**src/rtl/md_pkg.sv**
```systemverilog
// md_pkg: shared constants for the multiply/divide issue controller.
//   - R-type func codes of the multiply/divide class instructions
//   - MULTsle operation codes (0-7) and the "no operation" code
//   - default busy latencies for mult and div
//   - controller state type and its two legal values
//   - classification helpers on a MULTsle code
package md_pkg;

  // func field of the op=0 instructions handled by the unit
  localparam logic [5:0] FN_MFHI  = 6'h10;
  localparam logic [5:0] FN_MTHI  = 6'h11;
  localparam logic [5:0] FN_MFLO  = 6'h12;
  localparam logic [5:0] FN_MTLO  = 6'h13;
  localparam logic [5:0] FN_MULT  = 6'h18;
  localparam logic [5:0] FN_MULTU = 6'h19;
  localparam logic [5:0] FN_DIV   = 6'h1A;
  localparam logic [5:0] FN_DIVU  = 6'h1B;

  // MULTsle operation select codes
  localparam logic [3:0] SEL_MULT  = 4'd0;
  localparam logic [3:0] SEL_MULTU = 4'd1;
  localparam logic [3:0] SEL_DIV   = 4'd2;
  localparam logic [3:0] SEL_DIVU  = 4'd3;
  localparam logic [3:0] SEL_MFHI  = 4'd4;
  localparam logic [3:0] SEL_MFLO  = 4'd5;
  localparam logic [3:0] SEL_MTHI  = 4'd6;
  localparam logic [3:0] SEL_MTLO  = 4'd7;
  localparam logic [3:0] SEL_NONE  = 4'd15;

  // default busy latencies in cycles
  localparam int unsigned L_MULT_DEF = 5;
  localparam int unsigned L_DIV_DEF  = 10;

  // controller state
  typedef logic [0:0] state_t;
  localparam state_t IDLE = 1'b0;
  localparam state_t RUN  = 1'b1;

  // mult/multu/div/divu: operations that start the unit
  function automatic logic is_start(input logic [3:0] sel);
    return sel <= SEL_DIVU;
  endfunction

  // any instruction that touches the unit or hi/lo
  function automatic logic is_md(input logic [3:0] sel);
    return sel <= SEL_MTLO;
  endfunction

endpackage

```
**src/rtl/md_decode.sv**
```systemverilog
// md_decode: combinational instruction -> MULTsle decoder.
// Ports:
//   ir  in  32  instruction word
//   sel out  4  operation select (0-7), SEL_NONE for anything else
module md_decode
  import md_pkg::*;
(
  input  logic [31:0] ir,
  output logic [3:0]  sel
);

  // register fields do not affect the decode
  logic unused_fields;
  assign unused_fields = ^ir[25:6];

  always_comb begin
    sel = SEL_NONE;
    if (ir[31:26] == 6'd0) begin
      case (ir[5:0])
        FN_MULT:  sel = SEL_MULT;
        FN_MULTU: sel = SEL_MULTU;
        FN_DIV:   sel = SEL_DIV;
        FN_DIVU:  sel = SEL_DIVU;
        FN_MFHI:  sel = SEL_MFHI;
        FN_MFLO:  sel = SEL_MFLO;
        FN_MTHI:  sel = SEL_MTHI;
        FN_MTLO:  sel = SEL_MTLO;
        default:  sel = SEL_NONE;
      endcase
    end
  end

endmodule

```
**src/rtl/md_issue_ctrl.sv**
```systemverilog
// md_issue_ctrl: issue and interlock controller for the E-stage
// multiply/divide unit. Decodes D and E instructions, issues start pulses,
// tracks the unit's latency with a private counter so the front end can be
// stalled from the issue cycle onward, and cross-checks the unit's busy.
// Ports:
//   clk      in   1  clock
//   clr_n    in   1  synchronous active-low reset
//   IR_D     in  32  D-stage instruction
//   IR_E     in  32  E-stage instruction
//   busy     in   1  busy flag from the multiply/divide unit
//   IntReq   in   1  interrupt request (unit frozen this cycle)
//   eret     in   1  exception return (unit frozen this cycle)
//   start    out  1  issue pulse to the unit
//   MULTsle  out  4  E-stage operation select
//   stall_md out  1  freeze PC, IF/ID, ID/EX and bubble E
//   md_done  out  1  registered completion pulse
//   err      out  1  sticky busy-mismatch / illegal-issue flag
module md_issue_ctrl
  import md_pkg::*;
#(
  parameter int unsigned L_MULT = L_MULT_DEF,
  parameter int unsigned L_DIV  = L_DIV_DEF
) (
  input  logic        clk,
  input  logic        clr_n,
  input  logic [31:0] IR_D,
  input  logic [31:0] IR_E,
  input  logic        busy,
  input  logic        IntReq,
  input  logic        eret,
  output logic        start,
  output logic [3:0]  MULTsle,
  output logic        stall_md,
  output logic        md_done,
  output logic        err
);

  localparam int unsigned L_MAX = (L_MULT > L_DIV) ? L_MULT : L_DIV;
  localparam int unsigned CW    = $clog2(L_MAX + 1);

  // counter reload values: RUN lasts L cycles, counting L-1 down to 0
  localparam logic [CW-1:0] LD_MULT = CW'(L_MULT - 1);
  localparam logic [CW-1:0] LD_DIV  = CW'(L_DIV - 1);

  logic [3:0]    sel_d;
  logic [3:0]    sel_e;
  state_t        state;
  logic [CW-1:0] cnt;
  logic          chk_en;
  logic          frozen;
  logic          in_run;
  logic          busy_err;
  logic          issue_err;

  md_decode u_dec_d (.ir(IR_D), .sel(sel_d));
  md_decode u_dec_e (.ir(IR_E), .sel(sel_e));

  assign MULTsle = sel_e;
  assign frozen  = IntReq | eret;
  assign in_run  = (state == RUN);

  assign start    = clr_n & (state == IDLE) & is_start(sel_e) & ~frozen;
  assign stall_md = clr_n & is_md(sel_d) & (start | in_run);

  // busy comparison is skipped for one cycle after reset, while the unit
  // itself may still be coming out of its own reset
  assign busy_err  = chk_en & (busy != in_run);
  assign issue_err = in_run & is_start(sel_e);

  always_ff @(posedge clk) begin
    if (!clr_n) begin
      state   <= IDLE;
      cnt     <= '0;
      md_done <= 1'b0;
      err     <= 1'b0;
      chk_en  <= 1'b0;
    end else begin
      chk_en  <= 1'b1;
      md_done <= 1'b0;
      if (state == IDLE) begin
        if (start) begin
          state <= RUN;
          // codes 2/3 are div/divu
          cnt   <= sel_e[1] ? LD_DIV : LD_MULT;
        end
      end else if (!frozen) begin
        // a frozen cycle holds the count, matching the unit's own freeze
        if (cnt == '0) begin
          state   <= IDLE;
          md_done <= 1'b1;
        end else begin
          cnt <= cnt - 1'b1;
        end
      end
      if (busy_err || issue_err) begin
        err <= 1'b1;
      end
    end
  end

endmodule

```
**config.mk**
```make
export PLATFORM = ihp-sg13g2
export DESIGN_NAME = md_issue_ctrl
export DESIGN_NICKNAME = d
export VERILOG_FILES = /design/src/rtl/md_pkg.sv /design/src/rtl/md_decode.sv /design/src/rtl/md_issue_ctrl.sv
export SDC_FILE = /design/constraint.sdc
export NUM_CORES = 1
export LEC_CHECK = 0
export BUFFER_PORTS_ARGS = -buffer_cell sg13g2_buf_2
export CAP_MARGIN = 10
export CORE_AREA = 20 20 83 86
export CTS_CLUSTER_SIZE = 7
export DETAILED_ROUTE_END_ITERATION = 6
export DIE_AREA = 0 0 103 106
export GPL_TIMING_DRIVEN = 0
export MAX_ROUTING_LAYER = Metal4
export PLACE_DENSITY = 0.66
export SYNTH_ARGS = -nofsm -noshare
export SYNTH_HDL_FRONTEND = slang
export SYNTH_SLANG_ARGS = --single-unit
```
**constraint.sdc**
```tcl
create_clock -name clk -period 1.28 [get_ports clk]
set_input_delay 0.256 -clock clk [delete_from_list [all_inputs] [get_ports clk]]
set_output_delay 0.256 -clock clk [all_outputs]
set_load 0.03 [all_outputs]
```
==> results by group, run 1 <==
STA
  – Max-fanout violation count: 0
  – Post-layout minimum cycle time: 1.225 ns
  – Final Setup Violations: 0
  – Fin. Hold Viols: 0
  – Max-slew violation count: 0
  – Setup ws final: 0.05460 ns
  – Relative slew slack: 88.74%
  – Clock Skew: 0.0002488 ns
  – Hold_ws: 0.2363 ns
  – Fmax: about 820 MHz
  – Slew @ Worst Pin: 0.2822 ns
  – Final period util: 95.73%

Power and ir drop
  – Pwr Total: 0.0004932 W
  – PD cells: 345.9 nW/um^2
  – Leakage: 150.6 nW
  – Worst IR Drop VDD: 0.003016 V

Placed design
  – Gpl congestion: 0.7719
  – Detailed Place HPWL: approximately 2200 um
  – IO Port Bufs: 33
  – Place WS: -0.1556 ns

Logic synthesis
  – Synth top area share: 39.63%
  – Synth top area cells: dfrbpq_1 40%, nor2_1 5.9%, o21ai_1 5.5%, nand2_1 5.1%, a21o_1 3.9%
  – Post-synthesis instance area: 988.8 sq um
  – Synth warn: 1
  – Post-synthesis register bit count: 8
  – Syn avg cell area: 13.93 sq um
  – Synth area leader: dfrbpq_1
  – Most used DFF post-synth: dfrbpq_1
  – Post-Synthesis Cells: between 70 and 80
  – Synth cell types: 23
  – Synth top cells by count: 8 x dfrbpq_1, 8 x nor2_1, 7 x nand2_1
  – Sequential area share after synthesis: 39.63%

Clocking
  – Hold_buf cts: 0
  – CTS tree: done
  – CTS buffer count: 3
  – Root buf cell: buf_2
  – CTS H-tree lvls: 1
  – Clock Sinks: 8
  – Bufs on Longest Clock Path: 2
  – Worst-path clk slew: 0.04 ns
  – Worst-skew pair later-pin latency: 0.14 ns

Floorplanning
  – TAP cells: 0
  – Io pins: 77
  – Core box area: 3774 sq um
  – Starting Density: 26.20%
  – Die Height: 106 um
  – Die ar.: 10,920 sq um
  – Die Width: between 100 and 150 um
  – FP Rows: 16

Global route
  – Antenna violations before repair: 0
  – Vias in the first global route: around 700
  – Grt ovf: 0
  – Total GRT Usage: between 5 and 6%
  – Pin count of the biggest net entering global routing: 9
  – First-pass GRT wire length: ~4300 um

Hold path
  – Hold WC Path Type: in -> reg

Worst setup path
  – CP Max Fanout: 3
  – Critical Path Source Type: input port
  – WP data arrival: 0.97 ns
  – CP Capture Type: output port
  – Crit path required time: 1.02 ns
  – Setup Crit Path Kind: in -> out

Cells and area
  – Diode count: 0
  – Fin nets: 190
  – Area Growth Syn to Fin: 44.22%
  – Share of layout cells above drive strength 1: 34.45%
  – Reg area: 391.9 sq um
  – Multi-input gate area: 566.1 sq um
  – Fill cells: 259

Routing
  – Initial DRC Count: 37
  – Vias per inst: 5.067
  – Via Count: 603
  – Routed WL: 2572 um
  – ANT nets after route: 0
  – DRT Pass-1 Iters: 4
  – Routed len/inst: 21.61 um
  – DRC Markers: 0

Flow run
  – Max-cap violations: 0

Outcome
  – Status: finished clean
## registers in the layout, summed over array words and instances (netlist names)
register and count:
in_run 1, md_done 1, cnt 4, chk_en 1, err 1
## layout make-up
cell class                      instances  area share (%)
Clock buffer                            3           1.908
Sequential cell                         8           27.48
Timing Repair Buffer                   39           25.19
Tie cell                                8           4.071
Buffer                                  1          0.5089
Inverter                                3           1.145
Multi-Input combinational cell         57           39.69
## logic make-up (layout without fill, tap and decap cells)
logic type | Yosys count | in the layout | synth area share [%]
AO/OA/AOI/OAI | 14 | 14 | 14.50
buffers and inverters | 5 | 46 | 3.119
flip-flops | 8 | 8 | 39.63
multiplexers | 1 | 1 | 1.835
other | 1 | 8 | 0.7339
AND/OR/NAND/NOR | 42 | 42 | 40.18
## worst paths after layout
check	startpoint	endpoint	slack [ns]	cells after the start
worst max-delay path	IR_E[5]	stall_md	0.05	7
worst min-delay path	clr_n	chk_en$_DFF_P_	0.24	1
worst max register to register	in_run$_SDFF_PN0_	cnt[3]$_SDFFE_PN0P_	0.20	6
worst min register to register	err$_SDFFE_PN0P_	err$_SDFFE_PN0P_	0.31	2
## layout by cell type (no fill, tap or decap)
| master | Yosys | final |
|---|---|---|
| a21o_1 | 3 | 3 |
| a21oi_1 | 4 | 4 |
| a221oi_1 | 1 | 1 |
| and2_1 | 1 | 1 |
| buf_1 | 2 | 6 |
| buf_2 | 0 | 36 |
| buf_8 | 0 | 1 |
| dfrbpq_1 | 8 | 8 |
| inv_1 | 3 | 3 |
| mux2_1 | 1 | 1 |
| nand2_1 | 7 | 7 |
| nand2b_1 | 4 | 4 |
| nand3_1 | 2 | 2 |
| nand4_1 | 3 | 3 |
| nor2_1 | 8 | 6 |
| nor2_2 | 0 | 2 |
| nor2b_1 | 4 | 4 |
| nor3_1 | 2 | 2 |
| nor4_1 | 2 | 2 |
| nor4_2 | 1 | 1 |
| o21ai_1 | 6 | 6 |
| or2_1 | 4 | 4 |
| or3_1 | 1 | 1 |
| or4_1 | 2 | 2 |
| or4_2 | 1 | 1 |
| tiehi | 1 | 8 |
## routing by layer
metal / wire [um] / up-vias / track usage (%)
Metal2: 1477 / 253 / 9.425
Metal3: 1077 / 4 / 5.793
Metal1: - / 346 / -
Metal5: 0 / - / -
Metal4: 17 / 0 / 0
## stage by stage
| step | TNS (ns) | util (%) | instance area (sq um) | std cells |
|---|---|---|---|---|
| finish | 0 | 37.79 | 1426 | 119 |
| global route | -0.005795 | 37.79 | 1426 | 119 |
| CTS | 0 | 37.16 | 1403 | 117 |
| detailed placement | -0.7238 | 36.06 | 1361 | 113 |
| global placement | -0.1841 | 35.67 | 1346 | 111 |
| floorplan | -0.4992 | - | 1047 | 78 |
## where the power goes
group / internal [W] / switching [W]
Combinational: 0.0000334 / 0.0000256
Clock: 0.0000462 / 0.0000471
Sequential: 0.000340 / 0.00000111
## critical path, cell delays in order
cell     delay [ns]
buf_2          0.07
nor4_2         0.16
nand3_1        0.16
nor2_2         0.10
nor2_1         0.05
nor2_2         0.05
buf_2          0.12
## repair_timing
item / in CTS / in global routing
endpoints found under the setup margin: 2 / 5
cloned: 0 / 0
setup buffers: 1 / 3
pin swaps: 1 / 2
gates resized for setup: 2 / 1
(Power assumes the default switching activity.)
==> run 2, diff against run 1 <==
--- a/config.mk
+++ b/config.mk
@@ -15,4 +15,5 @@
 export MAX_ROUTING_LAYER = Metal4
 export PLACE_DENSITY = 0.66
+export RECOVER_POWER = 25
 export SYNTH_ARGS = -nofsm -noshare
 export SYNTH_HDL_FRONTEND = slang
==> constraint.sdc (replaced) <==
create_clock -name clk -period 1.28 [get_ports clk]
set_input_delay 0.128 -clock clk [delete_from_list [all_inputs] [get_ports clk]]
set_output_delay 0.128 -clock clk [all_outputs]
set_load 0.03 [all_outputs]
==> run 2 against run 1 <==
  * Worst setup slack improved by 0.073 ns
  * Utilization down 1.3 points
  * Register-to-register slack better by 0.04 ns
  * Die area stayed put
  * Total power up 0.14%
  * Critical path depth did not move
  * Clock skew increased by 0.0048 ns
  * Worst hold slack worse by 0.17 ns
  * Highest routed layer unchanged
  * Largest cell class unchanged
  * Combinational power fell by 4.9%
  * Sequential power hardly changed
  * Largest power group unchanged
  * Routed wire length grew 1.8%
  * Design area is 3.3% lower
==> results by group, run 2 (synthesis results as in run 1) <==
STA
  – Final Setup Violations: 0
  – Slew @ Worst Pin: 0.2823 ns
  – Final period util: 89.99%
  – Max-fanout violation count: 0
  – Post-layout minimum cycle time: ~1.2 ns
  – Fin. Hold Viols: 0
  – Hold_ws: 0.07023 ns
  – Relative slew slack: 88.74%
  – Clock Skew: 0.005042 ns
  – RSZ-0062 raised after global routing: false
  – Fin Setup TNS: 0 ns
  – Fmax: 868.1 MHz
  – Max-slew violation count: 0

Worst setup path
  – Reg2Reg Depth: 5
  – Critical-path top delay cell: o21ai_1
  – Worst-path cell chain: buf_1 > buf_1 > buf_1 > nand4_1 > o21ai_1 > a21oi_1 > or2_1
  – Stages on the worst setup path: 7
  – CP Buf/Inv Count: 3
  – Slowest Stage Delay on Critical Path: 0.29 ns
  – WP data arrival: 1.19 ns
  – Crit path launch: clr_n
  – Worst reg-to-reg setup slack: 0.24 ns
  – CP delay by family, top: compound AO/OA/AOI/OAI gates
  – RR Startpoint: in_run$_SDFF_PN0_
  – Critical Path Source Type: input port
  – CP Max Fanout: 8
  – Worst r2r dst: cnt[3]$_SDFFE_PN0P_
  – Crit path required time: 1.32 ns
  – Most used cell, CP: buf_1
  – Setup Crit Path Kind: in -> reg
  – CP Capture Type: flop
  – CP endpoint: cnt[3]$_SDFFE_PN0P_

Global route
  – Total GRT Usage: 5.238%
  – Grt ovf: 0
  – Pin count of the biggest net entering global routing: 9
  – Antenna violations before repair: 0
  – Vias in the first global route: 631
  – First-pass GRT wire length: 4219 um

Cells and area
  – Area Growth Syn to Fin: 39.45%
  – Most common cell after layout, fill and taps aside: buf_2
  – Design area: 1379 sq um
  – Layout Utilization: 36.54%
  – Fin nets: approximately 190
  – Commonest non-fill, non-tap cells in the layout: 33 x buf_2, 8 x dfrbpq_1, 8 x tiehi
  – Largest register by flop count: cnt
  – Max FFs per register: 4
  – Share of layout cells above drive strength 1: a little under a third
  – Final std cells w/o fill: 116
  – Diode count: 0

Flow run
  – Max-cap violations: 0

Clocking
  – Post-cts sizing count: 0
  – CTS H-tree lvls: 1
  – Worst-path clk slew: 0.04 ns
  – Hold_buf cts: 0
  – CTS tree: done
  – CTS buffer count: 3
  – Bufs on Longest Clock Path: 2
  – Clock Sinks: 8
  – Worst-skew pair later-pin latency: 0.15 ns
  – Setup Buffers After CTS: 0
  – Root buf cell: buf_2

Hold path
  – Hold WC Path Type: in -> reg

Routing
  – Via Count: 623
  – Routed len/inst: 22.58 um
  – DRT Pass-1 Iters: 4
  – Routed WL: 2619 um
  – DRC Markers: 0
  – ANT nets after route: 0
  – Vias per inst: between 5 and 6
  – Initial DRC Count: 39

Power and ir drop
  – Worst IR Drop VDD: 0.006606 V
  – Leakage: 150.9 nW
  – PD cells: 358.2 nW/um^2

Floorplanning
  – Starting Density: 26.20%
  – Die Width: 103 um
  – TAP cells: 0
  – Core box area: around 3800 sq um
  – FP Rows: 16
  – Die ar.: 10,920 sq um
  – Io pins: 77
  – Die Height: 106 um

Placed design
  – Post-placement cell count: 113
  – IO Port Bufs: 33
  – DP Area: between 1000 and 1500 sq um
  – Gpl congestion: 0.7336
  – Detailed Place HPWL: roughly 2300 um

Outcome
  – Status: finished clean
run 2: changes by cell type in the layout (fill, tap and decap cells not counted):
| cell | previous run | this run |
|---|---|---|
| buf_1 | 6 | 7 |
| buf_2 | 36 | 33 |
| buf_8 | 1 | 0 |
| nor2_1 | 6 | 7 |
| nor2_2 | 2 | 1 |
run 2: power breakdown:
| part | internal (W) | switching, W | total, W |
|---|---|---|---|
| sequential | 0.000339 | 0.00000114 | 0.000341 |
| combinational | 0.0000304 | 0.0000256 | 0.0000561 |
| clock | 0.0000463 | 0.0000508 | 0.0000972 |
run 2: worst min-delay path by stage:
stage                     start             end  slack, ns  cells after the start
final                     clr_n  chk_en$_DFF_P_       0.07                      1
after global routing      clr_n  chk_en$_DFF_P_       0.05                      1
after CTS                 clr_n  chk_en$_DFF_P_       0.06                      1
after detailed placement  clr_n  chk_en$_DFF_P_       0.23                      1
after global placement    clr_n  chk_en$_DFF_P_       0.22                      1
after floorplan           clr_n  chk_en$_DFF_P_       0.16                      0
run 2: final cells by class:
| type | count | area [sq um] |
|---|---|---|
| inverters | 3 | 16.33 |
| multi-input cells | 57 | 562.5 |
| fillers | 270 | 2395 |
| plain buffers | 2 | 14.52 |
| clock buffers | 3 | 27.22 |
| flip-flops and latches | 8 | 391.9 |
| repair buffers | 35 | 308.4 |
| tie cells | 8 | 58.06 |
run 2: per-layer routing:
layer   routed length, um  GRT usage [%]  share of wire, %  vias to the layer above
Metal5                  0              -                 0                        -
Metal4                 28              0               1.1                        0
Metal3               1130          5.662                43                       11
Metal2               1459          9.885                56                      274
Metal1                  -              -                 -                      338
run 2: stage by stage:
| step | setup WS, ns | total power [W] |
|---|---|---|
| after floorplan | 0.01696 | 0.0003657 |
| after global placement | 0.07222 | 0.0003983 |
| after detailed placement | -0.02161 | 0.0004016 |
| after CTS | 0.1388 | 0.0004986 |
| after global routing | 0.01004 | 0.0005150 |
| final | 0.1281 | 0.0004939 |
==> run 3, diff against run 2 <==
Settings changed: REMOVE_ABC_BUFFERS set to 1.
==> run 3 against run 2 <==
  * Cell count decreased by 0.86%
  * Worst setup slack improved by 0.050 ns
  * Count of clock-buffer cells in the layout unchanged
  * Sequential cell count unchanged
  * Total power about the same
  * Largest cell class unchanged
==> results by group, run 3 (synthesis results as in run 1) <==
STA
  – Clock Skew: 0.002712 ns
  – Post-layout minimum cycle time: about 1.1 ns
  – Final Setup Violations: 0
  – Fin. Hold Viols: 0
  – Max-fanout violation count: 0
  – RSZ-0062 raised after global routing: false
  – Slew @ Worst Pin: 0.2680 ns
  – Fmax: 907.7 MHz
  – Relative slew slack: 89.31%
  – Max-slew violation count: 0
  – Final period util: 86.07%
  – Fin Setup TNS: 0 ns

Power and ir drop
  – Clock power frac: 20.1%
  – PD cells: 361.4 nW/um^2
  – Internal power: 0.0004157 W
  – Pwr Total: around 0.00049 W
  – Psw: 0.00007850 W
  – Worst IR Drop VDD: 0.002349 V
  – Sequential share of power: 68.8%
  – Sw Share: 15.88%
  – Leakage: roughly 150 nW
  – Logic pwr share: around 11%

Routing
  – DRC Markers: 0
  – Via Count: 611
  – Routed len/inst: 21.37 um
  – DRT Pass-1 Iters: 3
  – ANT nets after route: 0
  – Routed WL: 2457 um
  – Vias per inst: 5.313
  – Initial DRC Count: 32

Cells and area
  – Final std cells w/o fill: 115
  – Fill cells: 263
  – Diode count: 0
  – Reg area: 391.9 sq um
  – Fin nets: 186
  – Area Growth Syn to Fin: 38.35%
  – Most common cell after layout, fill and taps aside: buf_2
  – Max FFs per register: 4
  – Commonest non-fill, non-tap cells in the layout: 33 x buf_2, 8 x nor2_1, 8 x dfrbpq_1, 8 x tiehi, 7 x nand2_1
  – Largest register by flop count: cnt
  – Multi-input gate area: 558.8 sq um
  – Share of layout cells above drive strength 1: a little under a third

Worst setup path
  – Worst reg-to-reg setup slack: 0.21 ns
  – CP Max Fanout: 5
  – Setup Crit Path Kind: reg -> out
  – WP data arrival: roughly 0.97 ns
  – Critical Path Source Type: flop
  – Reg2Reg Depth: 6
  – Worst r2r dst: cnt[1]$_SDFFE_PN0P_
  – Crit path required time: 1.15 ns
  – RR Startpoint: in_run$_SDFF_PN0_
  – CP Capture Type: output port

Hold path
  – WHS Path Cells: 2
  – Hold WC Path Type: in -> reg
  – Hold path start: clr_n
  – Worst-case hold path end point: in_run$_SDFF_PN0_

Floorplanning
  – Io pins: between 70 and 80
  – TAP cells: 0
  – FP Rows: 16
  – Starting Density: 26.20%
  – Die ar.: about 11,000 sq um
  – Core box area: 3774 sq um
  – Die Height: roughly 110 um
  – Die Width: roughly 100 um

Clocking
  – Worst-path clk slew: 0.05 ns
  – Hold_buf cts: 0
  – CTS H-tree lvls: 1
  – CTS tree: done
  – Worst-skew pair later-pin latency: around 0.15 ns
  – Root buf cell: buf_2
  – Setup Buffers After CTS: 0
  – Clock Sinks: 8
  – CTS buffer count: 3
  – Bufs on Longest Clock Path: 2
  – Post-cts sizing count: 0

Placed design
  – Detailed Place HPWL: ~2100 um
  – IO Port Bufs: 33
  – Gpl congestion: between 0.7 and 0.8
  – Post-placement cell count: 112

Global route
  – Total GRT Usage: 4.819%
  – Antenna violations before repair: 0
  – First-pass GRT wire length: 3981 um
  – Pin count of the biggest net entering global routing: 9
  – Vias in the first global route: 710
  – Grt ovf: 0

Flow run
  – Max-cap violations: 0

Outcome
  – Status: finished clean
-- run 3: final cells by class --
cell class                 count  share of cell area [%]
clock buffer                   3                   1.989
timing repair buffer          36                   23.08
multi-input combinational     57                   40.85
sequential                     8                   28.65
tie                            8                   4.244
inverter                       3                   1.194
-- run 3: metal layers --
metal | wire length [um] | up-vias | track usage, %
Metal4 | 16 | 0 | 0
Metal1 | - | 337 | -
Metal2 | 1011 | 266 | 6.713
Metal3 | 1429 | 8 | 6.912
Metal5 | 0 | - | -
-- run 3: worst max-delay path by stage --
stage / from / slack, ns / endpoint / depth (start not counted)
2_1_floorplan: IR_E[5] / -0.1 / stall_md / 5
3_3_place_gp: IR_E[5] / 0.08 / cnt[3]$_SDFFE_PN0P_ / 6
3_5_place_dp: IR_E[5] / 0.09 / cnt[1]$_SDFFE_PN0P_ / 6
4_1_cts: in_run$_SDFF_PN0_ / 0.15 / stall_md / 7
5_1_grt: in_run$_SDFF_PN0_ / 0.02 / stall_md / 7
6_report: in_run$_SDFF_PN0_ / 0.18 / stall_md / 7
-- run 3: power groups by stage --
stage | logic, W | clock network, W | registers, W
4_1_cts | 0.0000550 | 0.000104 | 0.000340
5_1_grt | 0.0000602 | 0.000113 | 0.000340
3_3_place_gp | 0.0000526 | 0 | 0.000345
2_1_floorplan | 0.0000168 | 0 | 0.000347
3_5_place_dp | 0.0000548 | 0 | 0.000345
6_report | 0.0000544 | 0.0000996 | 0.000340
-- run 3: stage by stage --
step	setup slack, ns	hold slack [ns]	instance area, sq um	util (%)
6_report	0.1783	0.1764	1368	36.25
3_3_place_gp	0.08388	0.3036	1325	35.10
3_5_place_dp	0.08831	0.3129	1346	35.67
2_1_floorplan	-0.09671	0.1602	1025	-
4_1_cts	0.1548	0.1477	1374	36.39
5_1_grt	0.02178	0.1778	1368	36.25
-- run 3: critical path, stage by stage (launching register included) --
cell      delay [ns]
dfrbpq_1        0.18
buf_1           0.11
inv_1           0.04
nand4_1         0.12
nor2_1          0.13
nor2_1          0.05
nor2_1          0.06
buf_2           0.12
